Note: the PDK is modified. The flow below ran on IHP SG13G2 with a modified .lib file, in which the cells' delays, pin capacitances and power were randomly rescaled. The results are therefore not those of the original IHP SG13G2. The other PDK files (.lef, .gds, wire RC) are unchanged.

==> config.mk <==
export PLATFORM = ihp-sg13g2
export DESIGN_NAME = addsub_arbiter
export DESIGN_NICKNAME = d
export VERILOG_FILES = /design/src/rtl/addsub_pkg.sv /design/src/rtl/myaddsub.sv /design/src/rtl/addsub_arbiter.sv
export SDC_FILE = /design/constraint.sdc
export NUM_CORES = 1
export LEC_CHECK = 0
export BUFFER_PORTS_ARGS = -buffer_cell sg13g2_buf_2
export CORE_UTILIZATION = 39
export DETAILED_ROUTE_END_ITERATION = 12
export LIB_FILES = /design/modified/sg13g2_stdcell_typ_1p20V_25C.lib
export SLEW_MARGIN = 5
export SYNTH_ARGS = -nofsm -noshare
export SYNTH_HDL_FRONTEND = slang
export SYNTH_SLANG_ARGS = --single-unit
==> constraint.sdc <==
create_clock -name clk -period 1.3 [get_ports clk]
set_clock_uncertainty 0.1 [all_clocks]
set_input_delay 0.13 -clock clk [delete_from_list [all_inputs] [get_ports clk]]
set_output_delay 0.13 -clock clk [all_outputs]
set_load 0.1 [all_outputs]
==> src/rtl/addsub_pkg.sv <==
// addsub_pkg: shared FSM encoding and default widths for the add/sub arbiter
package addsub_pkg;
    typedef enum logic [1:0] {IDLE, EXEC, RESP} state_t;
    localparam int W_DEF = 4;
    localparam int CNT_W = 8;
endpackage

==> src/rtl/myaddsub.sv <==
// myaddsub: unsigned add, or subtract returning magnitude plus sign
module myaddsub #(
    parameter int W = 4
) (
    input  logic [W-1:0] A,
    input  logic [W-1:0] B,
    input  logic         M,
    output logic [W:0]   S,
    output logic         sign
);
    // subtract always yields the magnitude; sign flags a negative difference
    always_comb begin
        S    = M ? (A < B ? {1'b0, B - A} : {1'b0, A - B}) : {1'b0, A} + {1'b0, B};
        sign = M & (A < B);
    end
endmodule

==> src/rtl/addsub_arbiter.sv <==
// addsub_arbiter: two requesters time-share one myaddsub through an IDLE/EXEC/RESP FSM
module addsub_arbiter
    import addsub_pkg::*;
#(
    parameter bit RR_EN = 1'b1,
    parameter int W     = W_DEF
) (
    input  logic             clk,
    input  logic             rst,
    input  logic             req0_valid,
    input  logic [W-1:0]     req0_A,
    input  logic [W-1:0]     req0_B,
    input  logic             req0_M,
    output logic             req0_ready,
    input  logic             req1_valid,
    input  logic [W-1:0]     req1_A,
    input  logic [W-1:0]     req1_B,
    input  logic             req1_M,
    output logic             req1_ready,
    output logic             resp_valid,
    input  logic             resp_ready,
    output logic             resp_id,
    output logic [W:0]       S,
    output logic             sign,
    output logic [CNT_W-1:0] op_count
);
    state_t       state;
    logic         ptr;
    logic [W-1:0] a_q, b_q;
    logic         m_q, id_q;
    logic         gnt0, gnt1;
    logic [W:0]   s_x;
    logic         sign_x;

    // requester 1 wins when alone, or when both ask and the round-robin pointer favours it
    always_comb begin
        gnt1 = req1_valid & (~req0_valid | (RR_EN & ptr));
        gnt0 = req0_valid & ~gnt1;
    end

    assign req0_ready = ~rst & (state == IDLE) & gnt0;
    assign req1_ready = ~rst & (state == IDLE) & gnt1;
    assign resp_valid = (state == RESP);

    myaddsub #(.W(W)) u_myaddsub (
        .A    (a_q),
        .B    (b_q),
        .M    (m_q),
        .S    (s_x),
        .sign (sign_x)
    );

    // grant latches operands, EXEC captures the result, RESP holds it until taken
    always_ff @(posedge clk or posedge rst) begin
        if (rst) begin
            state    <= IDLE;
            ptr      <= 1'b0;
            a_q      <= '0;
            b_q      <= '0;
            m_q      <= 1'b0;
            id_q     <= 1'b0;
            S        <= '0;
            sign     <= 1'b0;
            resp_id  <= 1'b0;
            op_count <= '0;
        end else begin
            case (state)
                IDLE: if (gnt0 | gnt1) begin
                    state <= EXEC;
                    a_q   <= gnt1 ? req1_A : req0_A;
                    b_q   <= gnt1 ? req1_B : req0_B;
                    m_q   <= gnt1 ? req1_M : req0_M;
                    id_q  <= gnt1;
                    ptr   <= ~gnt1;
                end
                EXEC: begin
                    S       <= s_x;
                    sign    <= sign_x;
                    resp_id <= id_q;
                    state   <= RESP;
                end
                RESP: if (resp_ready) begin
                    state    <= IDLE;
                    op_count <= op_count + CNT_W'(1);
                end
                default: state <= IDLE;
            endcase
        end
    end
endmodule
==> ihp-sg13g2_excerpts/config.mk <==
# From ihp-sg13g2/config.mk (excerpt)
# The design's config.mk overrides what is set with ?=.
export DONT_USE_CELLS += \
sg13g2_lgcp_1 \
sg13g2_sighold \
sg13g2_slgcp_1 \
sg13g2_dfrbp_2
export MIN_ROUTING_LAYER    ?= Metal2
export MAX_ROUTING_LAYER    ?= Metal5
==> ihp-sg13g2_excerpts/tech.lef <==
# From ihp-sg13g2/lef/sg13g2_tech.lef (excerpt)
LAYER Metal2
  TYPE ROUTING ;
  DIRECTION VERTICAL ;
  PITCH 0.48 ;
  WIDTH 0.20 ;
END Metal2
LAYER Metal3
  TYPE ROUTING ;
  DIRECTION HORIZONTAL ;
  PITCH 0.42 ;
  WIDTH 0.20 ;
END Metal3
LAYER Metal4
  TYPE ROUTING ;
  DIRECTION VERTICAL ;
  PITCH 0.48 ;
  WIDTH 0.20 ;
END Metal4
LAYER Metal5
  TYPE ROUTING ;
  DIRECTION HORIZONTAL ;
  PITCH 0.42 ;
  WIDTH 0.20 ;
END Metal5
# From ihp-sg13g2/lef/sg13g2_stdcell.lef (excerpt)
SITE CoreSite
  CLASS CORE ;
  SIZE 0.48 BY 3.78 ;
END CoreSite
==> ihp-sg13g2_excerpts/setRC.tcl <==
# From ihp-sg13g2/setRC.tcl (excerpt)
# Resistance in kohm and capacitance in pF, per um of wire. Final timing uses extracted values instead.
set_layer_rc -layer Metal2 -resistance 2.53519E-03 -capacitance 1.69121E-04
set_layer_rc -layer Metal3 -resistance 1.54329E-03 -capacitance 1.82832E-04
set_layer_rc -layer Metal4 -resistance 6.31424E-04 -capacitance 1.66454E-04
set_layer_rc -layer Metal5 -resistance 6.84051E-04 -capacitance 8.57431E-05
set_wire_rc -signal -resistance 2.07259E-03 -capacitance 1.73072E-04
set_wire_rc -clock -resistance 2.48603E-03 -capacitance 1.44812E-04
==> ihp-sg13g2_excerpts/modified/cells.lib <==
/* Modified .lib (not the original IHP SG13G2 values) */
/* Excerpt of the modified library that the flow read. Cells: for some kinds of gate, the type with
   the most total area after synthesis of run 1. It also covers part of the worst setup path after
   synthesis of run 1. Delay tables are given for some arcs of that path, cut to the rows and
   columns near its slews and loads. Of an arc's conditions, only those that set its delay on the
   path are kept. The other tables are samples, cut to their first index points. Other cells,
   attributes and tables are omitted. */
/* /design/modified/sg13g2_stdcell_typ_1p20V_25C.lib (modified) */
library (sg13g2_stdcell_typ_1p20V_25C) {
  delay_model : table_lookup;
  capacitive_load_unit (1,pf);
  leakage_power_unit : "1pW";
  time_unit : "1ns";
  voltage_unit : "1V";
  input_threshold_pct_fall : 50;
  input_threshold_pct_rise : 50;
  nom_voltage : 1.2;
  output_threshold_pct_fall : 50;
  output_threshold_pct_rise : 50;
  slew_lower_threshold_pct_fall : 20;
  slew_lower_threshold_pct_rise : 20;
  slew_upper_threshold_pct_fall : 80;
  slew_upper_threshold_pct_rise : 80;
  power_lut_template (POWER_7x7ds1) {
    variable_1 : input_transition_time;
    variable_2 : total_output_net_capacitance;
  }
  lu_table_template (TIMING_DELAY_7x7ds1) {
    variable_1 : input_net_transition;
    variable_2 : total_output_net_capacitance;
  }
  power_lut_template (passive_POWER_7x1ds1) {
    variable_1 : input_transition_time;
  }
  cell (sg13g2_a21oi_1) {
    area : 9.072;
    cell_leakage_power : 180.874;
    pin (Y) {
      direction : "output";
      function : "!((A1*A2)+B1)";
      timing () {
        related_pin : "A1";
        timing_sense : negative_unate;
        timing_type : combinational;
        cell_rise (TIMING_DELAY_7x7ds1) {
          index_1 ("0.0186, 0.0966");
          index_2 ("0.001, 0.0234");
          values ( \
            "0.0258006, 0.0982867", \
            "0.0399563, 0.116139" \
          );
        }
      }
    }
    pin (A1) {
      direction : "input";
      capacitance : 0.00337559;
    }
    pin (A2) {
      direction : "input";
      capacitance : 0.00341543;
    }
    pin (B1) {
      direction : "input";
      capacitance : 0.00322368;
    }
  }
  cell (sg13g2_and2_1) {
    area : 9.072;
    pin (X) {
      direction : "output";
      function : "(A*B)";
      timing () {
        related_pin : "A";
        timing_sense : positive_unate;
        timing_type : combinational;
        cell_rise (TIMING_DELAY_7x7ds1) {
          index_1 ("0.174, 0.3294, 0.6408, 1.263");
          index_2 ("0.001, 0.0234, 0.039");
          values ( \
            "0.0813355, 0.129333, 0.159153", \
            "0.101637, 0.151618, 0.181271", \
            "0.128707, 0.183626, 0.213207", \
            "0.16509, 0.2291, 0.258971" \
          );
        }
      }
    }
    pin (A) {
      direction : "input";
      capacitance : 0.00355958;
    }
    pin (B) {
      direction : "input";
      capacitance : 0.00355057;
    }
  }
  cell (sg13g2_and4_1) {
    area : 14.5152;
    cell_leakage_power : 300.78;
    pin (X) {
      direction : "output";
      function : "(A*B*C*D)";
    }
    pin (A) {
      direction : "input";
      capacitance : 0.00331768;
    }
    pin (B) {
      direction : "input";
      capacitance : 0.00349411;
    }
    pin (C) {
      direction : "input";
      capacitance : 0.00348767;
    }
    pin (D) {
      direction : "input";
      capacitance : 0.00349881;
    }
  }
  cell (sg13g2_buf_2) {
    area : 9.072;
    cell_leakage_power : 226.931;
    pin (X) {
      direction : "output";
      function : "A";
      timing () {
        related_pin : "A";
        timing_sense : positive_unate;
        timing_type : combinational;
        cell_rise (TIMING_DELAY_7x7ds1) {
          index_1 ("0.0186, 0.0966, 0.174");
          index_2 ("0.001, 0.0468, 0.078");
          values ( \
            "0.0381264, 0.0858174, 0.115578", \
            "0.0635857, 0.112012, 0.141739", \
            "0.0800584, 0.129492, 0.159265" \
          );
        }
      }
    }
    pin (A) {
      direction : "input";
      capacitance : 0.00295976;
    }
  }
  cell (sg13g2_dfrbpq_1) {
    area : 48.9888;
    cell_leakage_power : 694.302;
    pin (Q) {
      direction : "output";
      function : "IQ";
      timing () {
        related_pin : "CLK";
        timing_sense : non_unate;
        timing_type : rising_edge;
        cell_rise (TIMING_DELAY_7x7ds1) {
          index_1 ("0.0186, 0.0966");
          index_2 ("0.108, 0.18, 0.3");
          values ( \
            "0.365027, 0.524369, 0.789816", \
            "0.395414, 0.554857, 0.820824" \
          );
        }
      }
    }
    pin (CLK) {
      direction : "input";
      capacitance : 0.0034621;
      internal_power () {
        rise_power (passive_POWER_7x1ds1) {
          index_1 ("0.0186, 0.0966");
          values ( \
            "0.00916884, 0.00884821" \
          );
        }
      }
    }
    pin (D) {
      direction : "input";
      capacitance : 0.00177452;
    }
    pin (RESET_B) {
      direction : "input";
      capacitance : 0.00635832;
    }
    ff (IQ,IQN) {
      clear : "RESET_B'";
      clocked_on : "CLK";
      next_state : "D";
    }
  }
  cell (sg13g2_inv_1) {
    area : 5.4432;
    cell_leakage_power : 72.4537;
    pin (Y) {
      direction : "output";
      function : "!(A)";
      timing () {
        related_pin : "A";
        timing_sense : negative_unate;
        timing_type : combinational;
        cell_rise (TIMING_DELAY_7x7ds1) {
          index_1 ("0.0186, 0.0966");
          index_2 ("0.001, 0.0234");
          values ( \
            "0.013984, 0.0577299", \
            "0.0270867, 0.0866177" \
          );
        }
      }
    }
    pin (A) {
      direction : "input";
      capacitance : 0.00367034;
    }
  }
  cell (sg13g2_mux2_2) {
    area : 19.9584;
    cell_leakage_power : 535.075;
    pin (X) {
      direction : "output";
      function : "(!S*A0)+(S*A1)";
      timing () {
        related_pin : "A0";
        timing_sense : positive_unate;
        timing_type : combinational;
        cell_rise (TIMING_DELAY_7x7ds1) {
          index_1 ("0.0186, 0.0966");
          index_2 ("0.001, 0.0468, 0.078");
          values ( \
            "0.0819104, 0.152663, 0.192896", \
            "0.116197, 0.187357, 0.227524" \
          );
        }
      }
      internal_power () {
        related_pin : "S";
        rise_power (POWER_7x7ds1) {
          index_1 ("0.0186, 0.0966");
          index_2 ("0.001, 0.0468, 0.078");
          values ( \
            "0.0106509, 0.0112907, 0.0113619", \
            "0.0106238, 0.0112184, 0.011274" \
          );
        }
      }
    }
    pin (A0) {
      direction : "input";
      capacitance : 0.00316017;
    }
    pin (A1) {
      direction : "input";
      capacitance : 0.00327781;
    }
    pin (S) {
      direction : "input";
      capacitance : 0.00574809;
    }
  }
  cell (sg13g2_nand2_1) {
    area : 7.2576;
    cell_leakage_power : 113.744;
    pin (Y) {
      direction : "output";
      function : "!(A*B)";
    }
    pin (A) {
      direction : "input";
      capacitance : 0.00357855;
    }
    pin (B) {
      direction : "input";
      capacitance : 0.00369287;
    }
  }
  cell (sg13g2_nand3_1) {
    area : 9.072;
    pin (Y) {
      direction : "output";
      function : "!(A*B*C)";
      timing () {
        related_pin : "C";
        timing_sense : negative_unate;
        timing_type : combinational;
        cell_fall (TIMING_DELAY_7x7ds1) {
          index_1 ("0.0186, 0.0966, 0.174");
          index_2 ("0.001, 0.0234");
          values ( \
            "0.0314331, 0.105882", \
            "0.0455911, 0.12307", \
            "0.054939, 0.137601" \
          );
        }
      }
    }
    pin (A) {
      direction : "input";
      capacitance : 0.00357091;
    }
    pin (B) {
      direction : "input";
      capacitance : 0.00373177;
    }
    pin (C) {
      direction : "input";
      capacitance : 0.00369417;
    }
  }
  cell (sg13g2_nor2b_1) {
    area : 9.072;
    cell_leakage_power : 136.771;
    pin (Y) {
      direction : "output";
      function : "!(A+!B_N)";
      timing () {
        related_pin : "A";
        timing_sense : negative_unate;
        timing_type : combinational;
        cell_rise (TIMING_DELAY_7x7ds1) {
          index_1 ("0.0186, 0.0966");
          index_2 ("0.001, 0.0234");
          values ( \
            "0.0204868, 0.097491", \
            "0.0337874, 0.117949" \
          );
        }
      }
    }
    pin (A) {
      direction : "input";
      capacitance : 0.00324506;
    }
    pin (B_N) {
      direction : "input";
      capacitance : 0.00251518;
    }
  }
  cell (sg13g2_o21ai_1) {
    area : 9.072;
    cell_leakage_power : 234.284;
    pin (Y) {
      direction : "output";
      function : "!((A1+A2)*B1)";
      timing () {
        related_pin : "A1";
        timing_sense : negative_unate;
        timing_type : combinational;
        cell_rise (TIMING_DELAY_7x7ds1) {
          index_1 ("0.0186, 0.0966");
          index_2 ("0.001, 0.0234, 0.039");
          values ( \
            "0.0541416, 0.181138, 0.268097", \
            "0.0772321, 0.207386, 0.294574" \
          );
        }
      }
      internal_power () {
        related_pin : "B1";
        rise_power (POWER_7x7ds1) {
          index_1 ("0.0186, 0.0966");
          index_2 ("0.001, 0.0234, 0.039");
          values ( \
            "0.00115651, 0.00150723, 0.00150202", \
            "0.00105178, 0.00134604, 0.00137266" \
          );
        }
      }
    }
    pin (A1) {
      direction : "input";
      capacitance : 0.00445045;
    }
    pin (A2) {
      direction : "input";
      capacitance : 0.00440959;
    }
    pin (B1) {
      direction : "input";
      capacitance : 0.00423671;
    }
  }
  cell (sg13g2_or2_1) {
    area : 9.072;
    cell_leakage_power : 203.364;
    pin (X) {
      direction : "output";
      function : "(A+B)";
      timing () {
        related_pin : "A";
        timing_sense : positive_unate;
        timing_type : combinational;
        cell_rise (TIMING_DELAY_7x7ds1) {
          index_1 ("0.0186, 0.0966, 0.174");
          index_2 ("0.001, 0.0234, 0.039");
          values ( \
            "0.0332564, 0.0721812, 0.0978067", \
            "0.0551829, 0.0944165, 0.120073", \
            "0.0693232, 0.10907, 0.134702" \
          );
        }
      }
    }
    pin (A) {
      direction : "input";
      capacitance : 0.00261688;
    }
    pin (B) {
      direction : "input";
      capacitance : 0.00243495;
    }
  }
  cell (sg13g2_xnor2_1) {
    area : 14.5152;
    cell_leakage_power : 272.674;
    pin (Y) {
      direction : "output";
      function : "!(A^B)";
      timing () {
        related_pin : "B";
        timing_sense : positive_unate;
        timing_type : combinational;
        when : "A";
        cell_fall (TIMING_DELAY_7x7ds1) {
          index_1 ("0.0186, 0.0966, 0.174");
          index_2 ("0.001, 0.0234, 0.039");
          values ( \
            "0.0676235, 0.153399, 0.213203", \
            "0.0977205, 0.185764, 0.245775", \
            "0.117263, 0.206394, 0.266385" \
          );
        }
      }
    }
    pin (A) {
      direction : "input";
      capacitance : 0.0075332;
    }
    pin (B) {
      direction : "input";
      capacitance : 0.00681834;
    }
  }
}
# results with the modified .lib
# --- Use of the excerpt's cells after synthesis of run 1 ---
synth_cells_by_type:
  columns: ["cell", "count", "total_area_um2"]
  rows:
  - ["dfrbpq_1", 28, 1371.7]
  - ["mux2_2", 9, 179.6]
  - ["o21ai_1", 18, 163.3]
  - ["nand2_1", 17, 123.4]
  - ["xnor2_1", 7, 101.6]
  - ["a21oi_1", 8, 72.6]
  - ["nor2b_1", 7, 63.5]
  - ["nand3_1", 6, 54.4]
  - ["inv_1", 8, 43.5]
  - ["and4_1", 2, 29.0]
  - ["and2_1", 3, 27.2]
  - ["buf_2", 3, 27.2]
  - ["or2_1", 2, 18.1]
  - ["types not in the excerpt (17)", 57, 687.6]
  - ["all cells", 175, 2962.9]

# --- Slew, load and delay along the worst setup path after synthesis of run 1 ---
# OpenSTA, ideal clock, no wires.
synth_launch:
  kind: "reg2reg"
  launch_clock_arrival_ns: 0.0000
synth_arcs:
  columns: ["cell", "pins", "edge_in_out", "in_slew_ns", "load_cap_pF", "cell_delay_ns", "t_out_ns"]
  rows:
  - ["dfrbpq_1", "CLK -> Q", "rise -> rise", 0.0000, 0.1111, 0.3647, 0.3647]
  - ["and2_1", "A -> X", "rise -> rise", 0.3639, 0.0113, 0.1278, 0.4925]
  - ["and4_1", "D -> X", "rise -> rise", 0.0457, 0.0144, 0.1354, 0.6279]
  - ["and3_1", "C -> X", "rise -> rise", 0.0605, 0.0147, 0.1120, 0.7400]
  - ["nand3_1", "C -> Y", "rise -> fall", 0.0570, 0.0068, 0.0580, 0.7980]
  - ["xnor2_1", "B -> Y", "fall -> fall", 0.0745, 0.0018, 0.0923, 0.8903]
synth_path_end:
  arrival_time_ns: 0.8903
  t_required_ns: 1.0933
  path_slack_ns: 0.2030

# results with the modified .lib
==> out/results.md, run 1 <==
| Parameter | This run | Unit |
| --- | --- | --- |
| Floorplan die area | 14900 | um2 |
| Element type at the critical path end | register | - |
| Last weighted congestion value of the routability-driven placer | 0.523 | - |
| DRC Markers | 0 | - |
| Pin slew with the least headroom to its limit | 261 | ps |
| First-pass DRT Iterations | 4 | - |
| Warnings from Yosys | 1 | - |
| Placed Cells incl. Taps | 221 | - |
| Cell taking the most area after synthesis | sg13g2_dfrbpq_1 | - |
| Synth-to-Final Area Change | 15.5 | % |
| Number of DRC markers after the initial detailed-route iteration | 91 | - |
| Final wirelength | 5130 | um |
| Library cell used as clock root buffer | sg13g2_buf_4 | - |
| Most frequent cell after synthesis | sg13g2_dfrbpq_1 | - |
| Post-CTS setup buffer count | 0 | - |
| Net count, final | 251 | - |
| Fin crit period | 958 | ps |
| Horizontal extent of the die | 122 | um |
| Number of endpoints failing setup at the final stage | 0 | - |
| Pin count of the biggest net entering global routing | 9 | - |
| Commonest cells in the netlist | 28 x sg13g2_dfrbpq_1, 18 x sg13g2_o21ai_1, 17 x sg13g2_nand2_1 | - |
| Count of standard-cell rows | 22 | - |
| Residual antenna-violating net count after detailed routing | 0 | - |
| Type of the tightest min-delay check | in2reg | - |
| Largest family of logic cells by synthesized area | simple AND/OR/NAND/NOR gates | - |
| Count of different cell masters after synthesis | 30 | - |
| Share of cells above drive strength 1 | 25.7 | % |
| Cells after synthesis | 175 | - |
| Simple-Gate Fraction of Synth Area | 21.9 | % |
| Number of global-route vias before repair | 1403 | - |
| Share of synthesized area spent on multiplexers | 11.0 | % |
| Initial core utilization | 41.0 | % |
| Commonest register cell after synthesis | sg13g2_dfrbpq_1 | - |
| Pleak | 0.412 | uW |
| Metal3 wire length | 2360 | um |
| Post-CTS sizing | 0 | - |
| Crit path launch | b_q[3] | - |
| Total global routing overflow | 0 | - |
| Initial antenna violation count | 0 | - |
| Synth Area per Inst | 16.9 | um2 |
| Synth Net Count | 198 | - |
| Synthesized-area fraction occupied by xor and xnor cells | 4.90 | % |
| Source-to-sink clock delay at the later pin of the worst-skew pair | 130 | ps |
| Top-Level Pins | 41 | - |
| Worst slew margin | 89.6 | % |
| Routed length on Metal2 | 2640 | um |
| Non-filler cells, final | 226 | - |
| CTS max path bufs | 2 | - |
| Reg clk slew, reported paths | 40 | ps |
| Hold bufs inserted after CTS | 0 | - |
| Aggregate negative setup slack | 0 | ps |
| Share of the clock period used by the worst path | 73.7 | % |
| Vias after detailed routing | 1328 | - |
| HPWL after DPL | 4070 | um |
| Number of max-cap violations | 0 | - |
| Post-Synthesis Cell Area | 2960 | um2 |
| Number of inserted diodes | 0 | - |
| WP data arrival | 900 | ps |
| Start point of the worst min-delay path | resp_ready | - |
| Core ar. | 7220 | um2 |
| Complex-gate fraction of the synthesized area | 12.1 | % |
| Clock tree from TritonCTS | done | - |
| Hold violation total from the final report | 0 | - |
| Worst IR Drop VDD | 8.89 | mV |
| Avg WL per Cell | 22.7 | um |
| Routed wire length on Metal4 | 126 | um |
| Part of the Yosys area used for sequential elements | 46.3 | % |
| Upper clock frequency limit | 1040 | MHz |
| CP Data Required Time | 1240 | ps |
| Port buffer count | 40 | - |
| Worst slack at placement | 318 | ps |
| Category of the critical setup timing path | reg2reg | - |
| Main area contributors after synthesis | sg13g2_dfrbpq_1 46%, sg13g2_mux2_2 6.1%, sg13g2_o21ai_1 5.5% | - |
| Biggest fanout along the worst timing path | 8 | - |
| Pins over their fanout limit | 0 | - |
| Number of tap cells added at floorplan | 0 | - |
| Setup repair after global routing missed its margin | no | - |
| H-tree depth | 2 | - |
| Detailed-route vias per instance | 5.88 | - |
| Cell Pwr Density | 1170 | nW/um2 |
| Clock sink count | 28 | - |
| Wire length of the first global-routing pass | 8240 | um |
| Number of buffers inserted during clock tree synthesis | 5 | - |
| Outcome | finished, final reports clean | - |
| Overall fraction of global-route tracks in use | 4.97 | % |
| Post-synthesis sequential element count | 28 | - |
| Element type at the critical path start | register | - |
| Vert. Die Dim | 122 | um |
| Final max-slew violation count | 0 | - |
| Area share of the largest cell type after synthesis | 46.3 | % |
| Startpoint of the most critical register-to-register path | b_q[3] | - |
| Final WS setup | 342 | ps |
-- placed cells by master, fill, tap and decap left out, types with 7 or more instances in the layout --
master,netlist,final
sg13g2_inv_1,8,8
sg13g2_xnor2_1,7,7
sg13g2_nor2b_1,7,7
sg13g2_a21oi_1,8,8
sg13g2_dfrbpq_1,28,28
sg13g2_nand2b_1,11,11
sg13g2_mux2_2,9,9
sg13g2_buf_2,3,41
sg13g2_mux2_1,8,8
sg13g2_nand2_1,17,17
sg13g2_buf_1,2,11
sg13g2_o21ai_1,18,18
-- critical path, stage by stage, from the launching register on --
cell and delay, ps:
sg13g2_dfrbpq_1 220, sg13g2_xnor2_1 160, sg13g2_and2_1 100, sg13g2_nand3b_1 90
sg13g2_a21oi_1 60, sg13g2_mux2_1 140
-- kinds of logic after synthesis --
logic type,after synthesis
multiplexers,17
flip-flops,28
AND/OR/NAND/NOR,70
XOR/XNOR,10
AO/OA/AOI/OAI,35
buffers and inverters,15
-- registers in the layout, indices dropped and copies added, names as in the netlist --
signal and count:
S 5, a_q 4, b_q 4, id_q 1, m_q 1, op_count 8
ptr 1, resp_id 1, sign 1, state 2
-- stage by stage --
step	instance area (um2)	util [%]	power (uW)	hold slack, ps
after floorplan	2960	-	3280	95.8
after global placement	3350	46.4	3670	112
after detailed placement	3350	46.4	3670	114
after CTS	3420	47.4	4020	18.7
after global routing	3420	47.4	4250	28.0
final	3420	47.4	4000	27.1
-- path summary, 6_finish.rpt --
path,endpoint,slack [ps],cells past startpoint
max,S[3],340,5
min,state[1],30,2
max reg2reg,S[3],340,5
min reg2reg,id_q,120,2
max in group asynchronous,m_q,760,3
min in group asynchronous,op_count[2],110,2
-- layout make-up --
type | count | area (um2)
Fill cell | 432 | 3800
Multi-Input combinational cell | 132 | 1480
Sequential cell | 28 | 1370
Timing Repair Buffer | 52 | 452
Clock buffer | 5 | 72.6
Inverter | 9 | 50.8
-- routing by layer --
layer / global-route usage (%) / up-vias / share of wire (%)
Metal5: 0 / - / 0
Metal1: - / 735 / -
Metal3: 8.62 / 26 / 46
Metal4: 0 / 0 / 2.5
Metal2: 11.6 / 567 / 51
-- power breakdown --
part           total (uW)  switching (uW)  internal, uW
clock                 342             201           141
sequential           1630             252          1380
combinational        2020            1340           678
No activity file was read; power rests on OpenSTA's default activity.
==> run 2: changes to the inputs <==
Clock period 1.3 ns to 1 ns, I/O delays scaled along.
# results with the modified .lib
==> run 2 against run 1 <==
  * Flip-flop and latch count unchanged
  * Utilization grew 1.7 points
  * Clock power up 42%
  * Largest power group unchanged
  * First-iteration DRC count is 33% lower
  * Combinational power up 34%
  * Global-route usage fell by 0.056 points
  * Clock-buffer cell count grew 3
  * Final cell count up 5.3%
  * Die area stayed put
  * Critical path depth rose by 2
  * Sequential share of layout area shrank 1.3 points
==> out/results.md, run 2 (synthesis results as in run 1) <==
| Parameter | This run | Unit | Delta |
| --- | --- | --- | --- |
| Source-to-sink clock delay at the later pin of the worst-skew pair | 130 | ps | about the same |
| Worst-case hold slack | 80.8 | ps | +53.7 ps |
| Synth-to-Final Area Change | 19.7 | % |  |
| Number of tap cells added at floorplan | 0 | - | unchanged |
| Biggest fanout along the worst timing path | 3 | - | -5 |
| Number of inserted diodes | 0 | - | unchanged |
| Detailed-route vias per instance | 5.70 | - | -3.0% |
| Final wirelength | 5010 | um | -2.4% |
| Worst slew margin | 91.7 | % | +2.1 points |
| Number of fill cells in the layout | 441 | - | +2.1% |
| CP Data Required Time | 940 | ps | -300 ps |
| Overall fraction of global-route tracks in use | 4.92 | % | -0.056 points |
| Leading cell types in the layout, fill and taps excluded | 45 x sg13g2_buf_2, 26 x sg13g2_dfrbpq_1, 18 x sg13g2_o21ai_1 | - |  |
| Number of global-route vias before repair | 1474 | - | +5.1% |
| NetSw | 2360 | uW | +31% |
| HPWL after DPL | 4060 | um | -0.45% |
| Type of the tightest min-delay check | in2reg | - |  |
| Most common cell after layout, fill and taps aside | sg13g2_buf_2 | - |  |
| Combinational fraction of design power | 50.9 | % | +0.3 points |
| Number of buffers inserted during clock tree synthesis | 5 | - | unchanged |
| Clock sink count | 28 | - | unchanged |
| WP data arrival | 870 | ps | -30 ps |
| Post-CTS sizing | 0 | - | unchanged |
| Number of max-cap violations | 0 | - | unchanged |
| Cell Pwr Density | 1500 | nW/um2 | +28% |
| Part of the total power dissipated in sequential elements | 40.0 | % | -0.9 points |
| Number of endpoints failing setup at the final stage | 0 | - | unchanged |
| Upper clock frequency limit | 1080 | MHz |  |
| Final max-slew violation count | 0 | - | unchanged |
| Count of standard-cell rows | 22 | - | unchanged |
| First-pass DRT Iterations | 4 | - | unchanged |
| Vert. Die Dim | 122 | um | unchanged |
| Category of the critical setup timing path | in2reg | - |  |
| Pins over their fanout limit | 0 | - | unchanged |
| Largest registers | op_count (8), S (5) | - |  |
| Fin crit period | 928 | ps |  |
| Metal3 wire length | 2370 | um | +0.25% |
| Setup repair after global routing missed its margin | no | - |  |
| Storage element area | 1380 | um2 | +0.26% |
| Worst IR Drop VDD | 19.6 | mV | +120% |
| Clock tree from TritonCTS | done | - |  |
| Total global routing overflow | 0 | - | unchanged |
| Outcome | finished, final reports clean | - |  |
| Residual antenna-violating net count after detailed routing | 0 | - | unchanged |
| Aggregate negative setup slack | 0 | ps | unchanged |
| Number of DRC markers after the initial detailed-route iteration | 61 | - | -33% |
| Port buffer count | 40 | - | unchanged |
| Non-filler cells, final | 238 | - | +5.3% |
| Pleak | 0.399 | uW | -3.2% |
| Element type at the critical path start | primary input | - |  |
| Design internal power | 2960 | uW | +35% |
| Pin count of the biggest net entering global routing | 9 | - | unchanged |
| End-of-flow core utilization | 49.1 | % | +1.7 points |
| Share of cells above drive strength 1 | 27.3 | % | +1.6 points |
| Initial core utilization | 41.0 | % | unchanged |
| Routed length on Metal2 | 2560 | um | -2.9% |
| Pin slew with the least headroom to its limit | 209 | ps | -52.2 ps |
| DRC Markers | 0 | - | unchanged |
| Horizontal extent of the die | 122 | um | unchanged |
| Initial antenna violation count | 0 | - | unchanged |
| Proportion of total power due to net switching | 44.3 | % | -0.63 points |
| Routed wire length on Metal4 | 76 | um | -40% |
| Biggest register | op_count | - |  |
| Net count, final | 260 | - | +3.6% |
| Share of the clock period used by the worst path | 92.8 | % |  |
| Vias after detailed routing | 1357 | - | +2.2% |
| Element type at the critical path end | register | - |  |
| Last weighted congestion value of the routability-driven placer | 0.517 | - | -1.2% |
| Hold violation total from the final report | 0 | - | unchanged |
| CTS max path bufs | 2 | - | unchanged |
| Wire length of the first global-routing pass | 8280 | um | +0.53% |
| H-tree depth | 2 | - | unchanged |
| Max FFs per register | 8 | - | unchanged |
| Core ar. | 7220 | um2 | unchanged |
| Top-Level Pins | 41 | - | unchanged |
| Area occupied by multi-input gates | 1480 | um2 | unchanged |
| Reg clk slew, reported paths | 40 | ps | about the same |
| Avg WL per Cell | 21.0 | um | -7.3% |
| Clock network power share | 9.1 | % | +0.5 points |
| Floorplan die area | 14900 | um2 | unchanged |
| Library cell used as clock root buffer | sg13g2_buf_4 | - |  |
| Placed Cells incl. Taps | 228 | - | +3.2% |
## run 2: power groups by stage
| stage | sequential (uW) | clock, uW | combinational, uW |
|---|---|---|---|
| floorplan | 2710 | 0 | 1560 |
| global placement | 2140 | 0 | 2710 |
| detailed placement | 2150 | 0 | 2710 |
| CTS | 2140 | 506 | 2720 |
| global route | 2190 | 547 | 2940 |
| finish | 2130 | 486 | 2710 |
## run 2: per-stage QoR
stage / total power [uW] / setup WS [ps] / cell area [um2]
finish: 5320 / 71.9 / 3550
global route: 5680 / 34.7 / 3550
CTS: 5370 / 75.4 / 3550
detailed placement: 4860 / 94.0 / 3430
global placement: 4850 / 98.3 / 3430
floorplan: 4270 / -42.0 / 2970
## run 2: path summary, 6_finish.rpt
path	slack, ps	endpoint	cells after the start	start
hold / removal	80	id_q	4	req1_valid
max in group asynchronous	480	m_q	4	rst
hold reg to reg	120	sign	2	sign
setup reg to reg	110	S[2]	5	a_q[2]
min in group asynchronous	130	op_count[2]	2	rst
setup / recovery	70	op_count[7]	7	resp_ready
## run 2: critical path: stages
cell and delay (ps):
sg13g2_dlygate4sd3_1 240, sg13g2_buf_2 50, sg13g2_and2_1 80, sg13g2_and4_1 140
sg13g2_and3_1 120, sg13g2_nand3_1 60, sg13g2_xnor2_1 80
## run 2: repair_timing
item,CTS,global route
hold buffers,1,0
hold endpoints to repair,1,0
setup buffers,1,0
setup endpoints to repair,1,0
## run 2: layout make-up
| class | count | share of cell area [%] |
|---|---|---|
| Clock buffer | 8 | 2.66 |
| Timing Repair Buffer | 61 | 15.5 |
| Sequential cell | 28 | 38.8 |
| Multi-Input combinational cell | 132 | 41.6 |
| Inverter | 9 | 1.43 |
## run 2: per-layer routing
layer   part of all wire [%]  vias to the layer above  GRT usage [%]
Metal1                     -                      755              -
Metal2                    51                      585           11.5
Metal3                    47                       17           8.52
Metal4                   1.5                        0              0
Metal5                     0                        -              0
==> run 3: changes to the inputs <==
Settings changed: BUFFER_PORTS_ARGS -buffer_cell sg13g2_buf_2 to -buffer_cell sg13g2_buf_4, PLACE_DENSITY set to 0.64.
# results with the modified .lib
==> run 3 against run 2 <==
  * First-iteration DRC count grew 90%
  * Largest power group unchanged
  * Final area increased by 5.7%
  * Critical path depth stayed put
  * Combinational power rose by 5%
  * Power up 2.2%
  * Maximum frequency down 2.7%
==> out/results.md, run 3 (synthesis results as in run 1) <==
| Parameter | This run | Unit | Delta |
| --- | --- | --- | --- |
| Vert. Die Dim | 122 | um | unchanged |
| Pin count of the biggest net entering global routing | 9 | - | unchanged |
| Number of inserted diodes | 0 | - | unchanged |
| Number of buffers inserted during clock tree synthesis | 5 | - | unchanged |
| Clock tree from TritonCTS | done | - |  |
| Share of the clock period used by the worst path | 95.4 | % | +2.6 points |
| Leading cell types in the layout, fill and taps excluded | 47 x sg13g2_buf_4, 26 x sg13g2_dfrbpq_1, 18 x sg13g2_o21ai_1, 18 x sg13g2_buf_1, 17 x sg13g2_nand2_1 | - |  |
| Global routing's busiest layer | Metal2 | - |  |
| Port buffer count | 40 | - | unchanged |
| Net count, final | 259 | - | -0.38% |
| Worst IR Drop VDD | 18.4 | mV | -6.1% |
| Count of standard-cell rows | 22 | - | unchanged |
| Vias after detailed routing | 1389 | - | +2.4% |
| Worst-case hold slack | 73.7 | ps | -7.07 ps |
| Metal4 track demand over resource in global routing | 0 | % | unchanged |
| Floorplan die area | 14900 | um2 | unchanged |
| Pins over their fanout limit | 0 | - | unchanged |
| Synth-to-Final Area Change | 26.5 | % |  |
| Element type at the critical path start | primary input | - |  |
| Total global routing overflow | 0 | - | unchanged |
| Number of DRC markers after the initial detailed-route iteration | 116 | - | +90% |
| Biggest cell delay along the critical path | 240 | ps | about the same |
| Number of tap cells added at floorplan | 0 | - | unchanged |
| Setup repair after global routing missed its margin | no | - |  |
| Critical-path cell list | dlygate4sd3_1 -> buf_4 -> and2_1 -> and4_1 -> and3_1 -> nand3_1 -> xnor2_1 | - |  |
| Pleak | 0.386 | uW | -3.4% |
| Share of cells above drive strength 1 | 26.6 | % | -0.73 points |
| Top-Level Pins | 41 | - | unchanged |
| Final max-slew violation count | 0 | - | unchanged |
| Aggregate negative setup slack | 0 | ps | unchanged |
| Reg clk slew, reported paths | 40 | ps | about the same |
| Worst slew margin | 91.8 | % | about the same |
| Number of global-route vias before repair | 1358 | - | -7.9% |
| Max FFs per register | 8 | - | unchanged |
| Routing usage on Metal3 | 7.68 | % | -0.84 points |
| Overall fraction of global-route tracks in use | 5.06 | % | +0.14 points |
| Core ar. | 7220 | um2 | unchanged |
| Library cell used as clock root buffer | sg13g2_buf_4 | - |  |
| Outcome | finished, final reports clean | - |  |
| Detailed-route vias per instance | 5.86 | - | +2.8% |
| Pin slew with the least headroom to its limit | 207 | ps | -2.00 ps |
| WP data arrival | 890 | ps | +20 ps |
| Largest registers | op_count (8), S (5) | - |  |
| Upper clock frequency limit | 1050 | MHz | -2.7% |
| Residual antenna-violating net count after detailed routing | 0 | - | unchanged |
| Wire length of the first global-routing pass | 8400 | um | +1.4% |
| Most common cell after layout, fill and taps aside | sg13g2_buf_4 | - |  |
| Cell Pwr Density | 1450 | nW/um2 | -3.3% |
| Initial antenna violation count | 0 | - | unchanged |
| Biggest register | op_count | - |  |
| CP Data Required Time | 940 | ps | about the same |
| Hold violation total from the final report | 0 | - | unchanged |
| Element type at the critical path end | register | - |  |
| Number of max-cap violations | 0 | - | unchanged |
| Source-to-sink clock delay at the later pin of the worst-skew pair | 130 | ps | about the same |
| Clock sink count | 28 | - | unchanged |
| Biggest fanout along the worst timing path | 3 | - | unchanged |
| Slowest stage cell, crit path | sg13g2_dlygate4sd3_1 | - |  |
| Category of the critical setup timing path | in2reg | - |  |
| HPWL after DPL | 4350 | um | +7.2% |
| Avg WL per Cell | 22.2 | um | +5.4% |
| Final wirelength | 5250 | um | +4.9% |
| Initial core utilization | 41.0 | % | unchanged |
| DRC Markers | 0 | - | unchanged |
| Metal2 GRT Util | 13.2 | % | +1.7 points |
| Number of endpoints failing setup at the final stage | 0 | - | unchanged |
| Fin crit period | 954 | ps | +26.2 ps |
| Horizontal extent of the die | 122 | um | unchanged |
| Final cell area excluding filler cells | 3750 | um2 | +5.7% |
| Type of the tightest min-delay check | in2reg | - |  |
| Last weighted congestion value of the routability-driven placer | 0.527 | - | +2.1% |
| Register-to-register setup slack | 90 | ps | -20 ps |
| H-tree depth | 2 | - | unchanged |
| CTS max path bufs | 2 | - | unchanged |
| Instance area at placement | 3630 | um2 | +5.8% |
| First-pass DRT Iterations | 4 | - | unchanged |
-- run 3: cell count changes in the layout (fill, tap and decap cells not counted), sizes merged --
cell	previous run	this run
buf	68	67
-- run 3: routing by layer --
layer / share of wire (%) / wire, um
Metal5: 0 / 0
Metal4: 2.8 / 147
Metal3: 42 / 2200
Metal2: 55 / 2900
-- run 3: what timing repair did --
action / 4_1_cts / 5_1_grt
endpoints found under the hold margin: 1 / 0
endpoints found under the setup margin: 0 / 1
hold buffers: 1 / 0
gates resized for setup: 0 / 1
setup buffers: 0 / 1
-- run 3: worst max-delay path: cells and delay by family --
family / cells / cell delay [ps]
xor+xnor: 1 / 90
buf+inv: 2 / 300
simple gates: 4 / 400
-- run 3: where the power goes --
part	internal, uW	switching [uW]
registers	1800	307
logic	1050	1800
clock network	216	266
total	3070	2370
-- run 3: final timing paths --
path,from,to,cells after the start
min in group asynchronous,rst,ptr,2
worst max-delay path,resp_ready,op_count[7],7
max in group asynchronous,rst,op_count[7],4
worst min-delay path,req1_valid,id_q,4
worst min register to register,sign,sign,2
worst max register to register,b_q[2],S[2],5
-- run 3: layout make-up --
| cell class | instances | area (um2) |
|---|---|---|
| clock buffers | 8 | 94.3 |
| fillers | 424 | 3480 |
| inverters | 9 | 50.8 |
| multi-input cells | 132 | 1480 |
| flip-flops and latches | 28 | 1380 |
| repair buffers | 60 | 753 |
-- run 3: per-stage QoR --
step | setup WS (ps) | std cells | total power, uW | util [%]
detailed placement | 104 | 227 | 4970 | 50.2
CTS | 15.7 | 236 | 5470 | 51.7
finish | 45.7 | 237 | 5440 | 51.9
global placement | 121 | 227 | 4930 | 50.2
floorplan | -42.0 | 175 | 4270 | -
global route | 16.4 | 237 | 5780 | 51.9
